## src/rtl/pwm_duty_decoder.sv

```systemverilog
// Recovers the duty word of a counter<duty PWM line, one result per frame of PERIOD clocks.
// Locks to the frame on the first rising edge and flags rises at unexpected frame positions.
module pwm_duty_decoder #(
  parameter int unsigned WIDTH       = 8,
  parameter int unsigned PERIOD      = 256,
  parameter int unsigned SYNC_STAGES = 2
) (
  input  logic             clk,
  input  logic             rst,
  input  logic             en,
  input  logic             pwm_in,
  output logic [WIDTH-1:0] duty_out,
  output logic             valid,
  output logic             sat,
  output logic             locked,
  output logic             err
);

  localparam int unsigned IDX_W     = $clog2(PERIOD);
  localparam int unsigned CNT_W     = WIDTH + 1;
  localparam int unsigned MAX_DUTY  = (2 ** WIDTH) - 1;
  localparam int unsigned FULL_DUTY = (PERIOD < MAX_DUTY) ? PERIOD : MAX_DUTY;
  localparam logic [IDX_W-1:0] LAST_IDX = IDX_W'(PERIOD - 1);

  typedef enum logic {
    SEARCH  = 1'b0,
    MEASURE = 1'b1
  } state_e;

  state_e                 state_q, state_d;
  logic [SYNC_STAGES-1:0] sync_q;
  logic                   s_d_q;
  logic [IDX_W-1:0]       idx_q, idx_d;
  logic [CNT_W-1:0]       hi_q, hi_d;
  logic [WIDTH-1:0]       duty_q, duty_d;
  logic                   sat_q, sat_d;
  logic                   valid_q, valid_d;
  logic                   err_q, err_d;
  logic                   locked_q, locked_d;

  logic             s;
  logic             rise;
  logic [CNT_W-1:0] n;

  assign s    = sync_q[SYNC_STAGES-1];
  assign rise = s & ~s_d_q;
  assign n    = hi_q + CNT_W'(s);

  // State, counters, synchronizer and registered outputs
  always_ff @(posedge clk) begin
    if (rst) begin
      state_q  <= SEARCH;
      sync_q   <= '0;
      s_d_q    <= 1'b0;
      idx_q    <= '0;
      hi_q     <= '0;
      duty_q   <= '0;
      sat_q    <= 1'b0;
      valid_q  <= 1'b0;
      err_q    <= 1'b0;
      locked_q <= 1'b0;
    end else begin
      state_q  <= state_d;
      sync_q   <= {sync_q[SYNC_STAGES-2:0], pwm_in};
      s_d_q    <= s;
      idx_q    <= idx_d;
      hi_q     <= hi_d;
      duty_q   <= duty_d;
      sat_q    <= sat_d;
      valid_q  <= valid_d;
      err_q    <= err_d;
      locked_q <= locked_d;
    end
  end

  // Frame tracking and duty recovery
  always_comb begin
    state_d = state_q;
    idx_d   = idx_q;
    hi_d    = hi_q;
    duty_d  = duty_q;
    sat_d   = sat_q;
    valid_d = 1'b0;
    err_d   = 1'b0;

    if (!en) begin
      state_d = SEARCH;
      idx_d   = '0;
      hi_d    = '0;
    end else begin
      unique case (state_q)
        SEARCH: begin
          if (rise) begin
            state_d = MEASURE;
            idx_d   = IDX_W'(1);
            hi_d    = CNT_W'(1);
          end else if (idx_q == LAST_IDX) begin
            // No edge for a whole frame: the line sits at a constant level
            valid_d = 1'b1;
            duty_d  = s ? WIDTH'(FULL_DUTY) : '0;
            sat_d   = s;
            idx_d   = '0;
          end else begin
            idx_d = idx_q + IDX_W'(1);
          end
        end
        MEASURE: begin
          if (rise && (idx_q != '0)) begin
            err_d = 1'b1;
            idx_d = IDX_W'(1);
            hi_d  = CNT_W'(1);
          end else if (idx_q == LAST_IDX) begin
            valid_d = 1'b1;
            duty_d  = (n > CNT_W'(MAX_DUTY)) ? WIDTH'(MAX_DUTY) : n[WIDTH-1:0];
            sat_d   = (n == CNT_W'(PERIOD));
            idx_d   = '0;
            hi_d    = '0;
          end else begin
            idx_d = idx_q + IDX_W'(1);
            hi_d  = n;
          end
        end
        default: state_d = SEARCH;
      endcase
    end

    locked_d = (state_d == MEASURE);
  end

  assign duty_out = duty_q;
  assign valid    = valid_q;
  assign sat      = sat_q;
  assign locked   = locked_q;
  assign err      = err_q;

endmodule

```

## config.mk

```make
export PLATFORM = ihp-sg13g2
export DESIGN_NAME = pwm_duty_decoder
export DESIGN_NICKNAME = d
export VERILOG_FILES = /design/src/rtl/pwm_duty_decoder.sv
export SDC_FILE = /design/constraint.sdc
export NUM_CORES = 1
export LEC_CHECK = 0
export CAP_MARGIN = 20
export CORE_UTILIZATION = 55
export DETAILED_ROUTE_END_ITERATION = 10
export DONT_BUFFER_PORTS = 1
export GPL_TIMING_DRIVEN = 0
export PLACE_DENSITY = 0.76
export SETUP_SLACK_MARGIN = 0.4
export SLEW_MARGIN = 20
export SYNTH_ARGS = -nofsm -noshare
export SYNTH_HDL_FRONTEND = slang
export SYNTH_SLANG_ARGS = --single-unit
```

## constraint.sdc

```tcl
create_clock -name clk -period 1.65 [get_ports clk]
set_input_delay 0.33 -clock clk [delete_from_list [all_inputs] [get_ports clk]]
set_output_delay 0.33 -clock clk [all_outputs]
set_load 0.05 [all_outputs]
```

==> qor.csv, run 1 <==
stage;metric;value;unit
run_status;status;completed;
sta;setup TNS;0;ns
pwr;Peak VDD IR;0.00311;V
global_route;first-pass GRT wire length;9080;microns
routing;Metal2 WL;3270;microns
global_route;largest net degree at the start of global routing;9;
synth;Ys Warns;1;
floorplanning;# IOs;16;
clock_tree;CTS max path bufs;2;
clock_tree;hold_buf cts;0;
floorplanning;row cnt;19;
sta;Final setup viols;0;
global_route;grt ovf;0;
routing;DR vias;1774;
clock_tree;Clock Latency Late Sink;0.22;ns
finish;Final nets;287;
synth;post-synthesis sequential area ratio;49.5;%
synth;Synth Instances;198;
pwr;switching power;208;uW
sta;Clock Skew;0.00624;ns
placement;Placement Setup Slack;0.0284;ns
worst_setup_path;Setup crit start kind;register;
clock_tree;CTS buffer count;9;
clock_tree;CTS tree;done;
routing;1st-iter DRT viols;191;
sta;top achievable clock speed;797;MHz
synth;Main synth FF type;dfrbpq_1;
synth;unique cell type count in the Yosys netlist;30;
global_route;Overall Global Routing Usage;6.63;%
routing;Metal4 wire len;681;microns
synth;synthesis-stage register bit count;32;
sta;max-fanout violation count;0;
worst_setup_path;CP arrival;1.35;ns
floorplanning;Initial Utilization;58.5;%
floorplanning;core area;5410;sq um
global_route;antenna violations before repair;0;
synth;synthesized area per cell;16.0;sq um
pwr;clock group share of total power;24.7;%
synth;Netlist Area Pre-Place;3170;sq um
worst_setup_path;endpoint type of the worst setup path;register;
clock_tree;CTS Root Cell;buf_4;
finish;synth-to-layout area growth;29.4;%
floorplanning;die height;111;microns
job;max_cap viols;0;
pwr;Net Sw Frac;14.0;%
finish;fin util;75.7;%
hold_path;Hold Crit Class;input port to register;
placement;Placer Congestion;0.455;
clock_tree;Clock transition at path regs;0.04;ns
routing;remaining antenna violation count;0;
routing;DR WL/cell;23.1;microns
routing;First-pass DRT Iterations;5;
sta;Slew Viols, Final;0;
sta;final cycle utilization of the critical path;76.1;%
worst_setup_path;critical path class;register to register;
sta;final hold violations;0;
placement;hpwl dp;4140;microns
floorplanning;# Taps;0;
sta;unrepaired setup endpoints after global routing;yes;
floorplanning;Die Width;111;microns
placement;port bufs;0;
sta;Worst slew margin;86.9;%
floorplanning;die area;12300;sq um
pwr;static leakage;0.112;uW
sta;worst-margin pin slew;0.329;ns
routing;final wirelength;6490;microns
clock_tree;H-tree depth;3;
clock_tree;number of clock sinks;32;
finish;antenna fix cells;0;
worst_setup_path;worst path required time;1.74;ns
pwr;power share of the sequential group;71.5;%
pwr;PD cells;362;nW/um^2
sta;Final WS setup;0.395;ns
routing;drt drc;0;
pwr;Internal Dissipation;1280;uW
worst_setup_path;CP Max Fanout;3;
routing;detailed-route vias per instance;6.31;
routing;Metal3 WL;2530;microns
finish;share of layout cells above drive strength 1;17.1;%
sta;minimum clock period after layout;1.26;ns
pwr;Comb power frac;3.8;%
global_route;number of global-route vias before repair;1521;
-- sequential cells by signal (all words and copies together) (netlist names) --
name / flops
idx_q: 8
s_d_q: 1
sat: 1
sync_q: 2
valid: 1
locked: 1
hi_q: 9
err: 1
duty_out: 8
-- cell usage after synthesis (all sizes together) (3+ instances only) --
cell / number / area share [%]
nor2b: 9 / 2.6
inv: 5 / 0.86
nand4: 5 / 1.7
and4: 3 / 1.4
nor4: 7 / 3.4
nor3: 4 / 1.1
xor2: 5 / 2.3
nand3: 11 / 3.2
nor2: 20 / 4.6
a22oi: 5 / 1.7
nand2: 22 / 5.0
and2: 12 / 3.4
and3: 3 / 1.2
o21ai: 18 / 5.2
xnor2: 4 / 1.8
buf: 6 / 1.8
nand2b: 4 / 1.1
a21oi: 12 / 3.4
dfrbpq: 32 / 50
-- stage by stage --
stage	cells	total power (uW)	hold slack (ns)	instance area, sq um
after CTS	255	1480	0.160	3730
after global routing	281	1540	0.144	4100
after floorplan	229	1100	0.243	3390
after detailed placement	238	1110	0.267	3460
final	281	1480	0.164	4100
after global placement	229	1110	0.246	3390
-- critical path, cell delays in order, from the launching register on --
cell and delay [ns]:
dfrbpq_2 0.20, and4_1 0.16, buf_2 0.09, buf_1 0.07, buf_1 0.06, buf_1 0.06, buf_2 0.07, nand3_1 0.13
mux2_1 0.17, nor2_1 0.04, o21ai_1 0.08
-- cell families after synthesis --
group                     Yosys count  synth area share [%]
DFF                                32                  49.5
buffers and inverters              11                  2.64
muxes                               2                  1.15
and+or+nand+nor                   105                  30.7
other                               1                 0.229
AOI/OAI and AO/OA                  38                  11.6
xor gates and xnor gates            9                  4.13
-- timing repair --
action,CTS,global route
gates resized for setup,20,23
endpoints found under the setup margin,17,17
setup buffers,8,26
pin swaps,8,16
-- layout make-up --
type                       instances  area [sq um]
buffer                             6          85.3
timing repair buffer              43           446
fill                             213          1320
tie                               32           232
multi-input combinational        154          1580
sequential                        32          1580
clock buffer                       9           131
inverter                           5          39.9
-- cell usage in the layout (no fill, tap or decap), drive strengths merged --
| master | n |
|---|---|
| buf | 58 |
| xnor2 | 4 |
| mux2 | 2 |
| or2 | 2 |
| nand3 | 11 |
| nand2 | 22 |
| and4 | 3 |
| a221oi | 2 |
| tiehi | 32 |
| a21oi | 12 |
| nor2 | 20 |
| and2 | 12 |
| nor4 | 7 |
| or4 | 1 |
| a21o | 1 |
| inv | 5 |
| xor2 | 5 |
| nor2b | 9 |
| nor3 | 4 |
| a22oi | 5 |
| nand2b | 4 |
| nand3b | 2 |
| o21ai | 18 |
| dfrbpq | 32 |
| nand4 | 5 |
| and3 | 3 |
-- power groups by stage --
stage,Sequential [uW],Combinational (uW),Clock [uW]
2_1_floorplan,1070,31.6,0
3_5_place_dp,1070,40.1,0
3_3_place_gp,1070,38.1,0
5_1_grt,1060,62.7,412
6_report,1060,56.7,366
4_1_cts,1060,43.3,377
-- per-layer routing --
metal | global-route usage [%] | share of wire [%] | up-vias
Metal1 | - | - | 863
Metal2 | 17.9 | 50 | 792
Metal3 | 9.57 | 39 | 117
Metal4 | 0.196 | 11 | 2
Metal5 | 0 | 0.14 | -
-- worst paths after layout --
path	startpoint	end	slack (ns)	depth (start not counted)
min	rst	sync_q[0]	0.16	1
max reg2reg	sync_q[1]	duty_out[6]	0.39	10
min reg2reg	sync_q[0]	sync_q[1]	0.27	1
max	sync_q[1]	duty_out[6]	0.39	10
Note: power is estimated with default switching activity, not from simulation.
==> inputs of run 2 (changes only) <==
- clock period: 1.65 -> 1.2 ns (I/O delays scaled with it)
==> run 2 against run 1 <==
Compared with the run above: the run now ends with negative setup slack unresolved; routed wire length grew 10%; flip-flop and latch count is the same; clock-buffer cell count grew 7; non-clock buffer count grew 6; first-iteration DRC count shrank 53%; critical path depth shrank 2; power grew 44%; global-route usage grew 1.1 points; sequential power grew 38%; clock skew shrank 0.0023 ns; critical path type unchanged; largest power group unchanged.
==> qor.csv, run 2 (synthesis gave the netlist of run 1 again) <==
stage;metric;value;unit;change
sta;final cycle utilization of the critical path;104;%;was 76.1%
clock_tree;hold_buf cts;0;;unchanged
hold_path;Hold Crit Class;input port to register;;unchanged
clock_tree;CTS buffer count;9;;unchanged
finish;post-route insts no fill;294;;was 281
sta;final hold violations;0;;unchanged
clock_tree;Clock Latency Late Sink;0.22;ns;about the same
sta;Final setup viols;8;;was 0
routing;DR WL/cell;24.3;microns;was 23.1 microns
finish;Reg area;1610;sq um;was 1580 sq um
clock_tree;CTS max path bufs;2;;unchanged
worst_setup_path;CP Max Fanout;8;;was 3
floorplanning;die height;111;microns;unchanged
pwr;PD cells;468;nW/um^2;was 362 nW/um^2
finish;antenna fix cells;0;;unchanged
finish;most frequent cells in the layout;tiehi, buf_1, dfrbpq_2, o21ai_1, nand2_1;;was buf_1, tiehi, dfrbpq_1, nand2_1
worst_setup_path;critical path class;register to register;;unchanged
run_status;status;complete, but fails checks;;was completed
floorplanning;row cnt;19;;unchanged
worst_setup_path;endpoint type of the worst setup path;register;;unchanged
sta;Clock Skew;0.00393;ns;was 0.00624 ns
finish;most common cell after layout, fill and taps aside;tiehi;;was buf_1
global_route;grt ovf;0;;unchanged
clock_tree;CTS tree;done;;unchanged
sta;max-fanout violation count;0;;unchanged
pwr;static leakage;0.0970;uW;was 0.112 uW
finish;share of layout cells above drive strength 1;31.6;%;was 17.1%
sta;Final WS setup;-0.0502;ns;was 0.395 ns
floorplanning;Die Width;111;microns;unchanged
clock_tree;H-tree depth;3;;unchanged
finish;fin util;84.6;%;was 75.7%
global_route;first-pass GRT wire length;10500;microns;was 9080 microns
finish;Final nets;293;;was 287
sta;unrepaired setup endpoints after global routing;yes;;unchanged
routing;final wirelength;7140;microns;was 6490 microns
routing;remaining antenna violation count;0;;unchanged
clock_tree;Clock transition at path regs;0.04;ns;about the same
clock_tree;number of clock sinks;32;;unchanged
sta;Worst slew margin;88.4;%;was 86.9%
sta;worst-margin pin slew;0.291;ns;was 0.329 ns
sta;Slew Viols, Final;0;;unchanged
job;max_cap viols;0;;unchanged
pwr;total power;2140;uW;was 1480 uW
routing;First-pass DRT Iterations;4;;was 5
finish;fill count;173;;was 213
routing;1st-iter DRT viols;90;;was 191
finish;largest reg by FF count;hi_q;;unchanged
floorplanning;# Taps;0;;unchanged
floorplanning;core area;5410;sq um;unchanged
pwr;Peak VDD IR;0.00473;V;was 0.00311 V
clock_tree;CTS Root Cell;buf_4;;unchanged
placement;Placer Congestion;0.452;;was 0.455
placement;Placed Cells;238;;unchanged
finish;max reg flops;9;;unchanged
placement;hpwl dp;4190;microns;was 4140 microns
worst_setup_path;Setup crit start kind;register;;unchanged
floorplanning;Initial Utilization;58.5;%;unchanged
global_route;antenna violations before repair;0;;unchanged
global_route;number of global-route vias before repair;1689;;was 1,521
finish;synth-to-layout area growth;44.6;%;was 29.4%
global_route;largest net degree at the start of global routing;9;;unchanged
finish;multi-input logic area;1640;sq um;was 1580 sq um
global_route;Overall Global Routing Usage;7.78;%;was 6.63%
routing;detailed-route vias per instance;6.17;;was 6.31
run_status;failing checks;negative setup slack;;
worst_setup_path;CP arrival;1.33;ns;was 1.35 ns
floorplanning;# IOs;16;;unchanged
sta;top achievable clock speed;800;MHz;was 797 MHz
placement;port bufs;0;;unchanged
floorplanning;die area;12300;sq um;unchanged
sta;minimum clock period after layout;1.25;ns;was 1.26 ns
routing;drt drc;0;;unchanged
worst_setup_path;worst path required time;1.28;ns;was 1.74 ns
routing;DR vias;1813;;was 1,774
[run 2: cell types whose count changed in the layout (fill, tap and decap cells not counted), moves of 4 or more]
cell,change
a21oi_1,-5
a21oi_2,+5
buf_8,+8
nand2_1,-5
buf_16,+4
dfrbpq_2,+14
dfrbpq_1,-14
nand2_2,+5
[run 2: per-layer routing]
metal   vias up  GRT usage, %  wire (microns)
Metal1      874             -               -
Metal2      796          21.9            3500
Metal3      143          10.3            2680
Metal4        0         0.589             970
Metal5        -             0               0
[run 2: path summary, 6_finish.rpt]
path / cells after the start / startpoint / end / slack [ns]
worst max-delay path: 8 / locked / hi_q[7] / -0.05
worst min-delay path: 1 / rst / sync_q[0] / 0.07
worst min register to register: 1 / sync_q[0] / sync_q[1] / 0.26
worst max register to register: 8 / locked / hi_q[7] / -0.05
[run 2: critical path, stage by stage (launching register included)]
cell and delay, ns:
dfrbpq_2 0.27, buf_8 0.12, buf_16 0.07, inv_8 0.02
buf_16 0.07, nor4_2 0.17, buf_4 0.18, a22oi_1 0.10
o21ai_1 0.12
[run 2: cell type report]
class                           instances  area share [%]
Tie cell                               32            5.07
Multi-Input combinational cell        154            35.9
Buffer                                  6            2.22
Clock buffer                           16            3.96
Timing Repair Buffer                   49            16.9
Sequential cell                        32            35.1
Inverter                                5           0.872
[run 2: metrics by stage]
stage	TNS [ns]	area, sq um	hold WS, ns	setup slack, ns
floorplan	0	3470	0.243	0.114
global placement	-0.231	3470	0.245	-0.0457
detailed placement	-3.37	3530	0.249	-0.308
CTS	-0.0332	4300	0.0595	-0.0220
global route	-1.08	4580	0.0475	-0.122
finish	-0.161	4580	0.0687	-0.0502
[run 2: report_power, final]
part           total [uW]  internal [uW]  switching [uW]
Combinational        99.4           44.9            54.4
Sequential           1460           1460            4.59
Clock                 584            339             245
[run 2: what timing repair did]
action,4_1_cts,5_1_grt
resized for setup,50,41
endpoints found under the setup margin,30,30
setup buffers,32,8
pin swaps,16,23
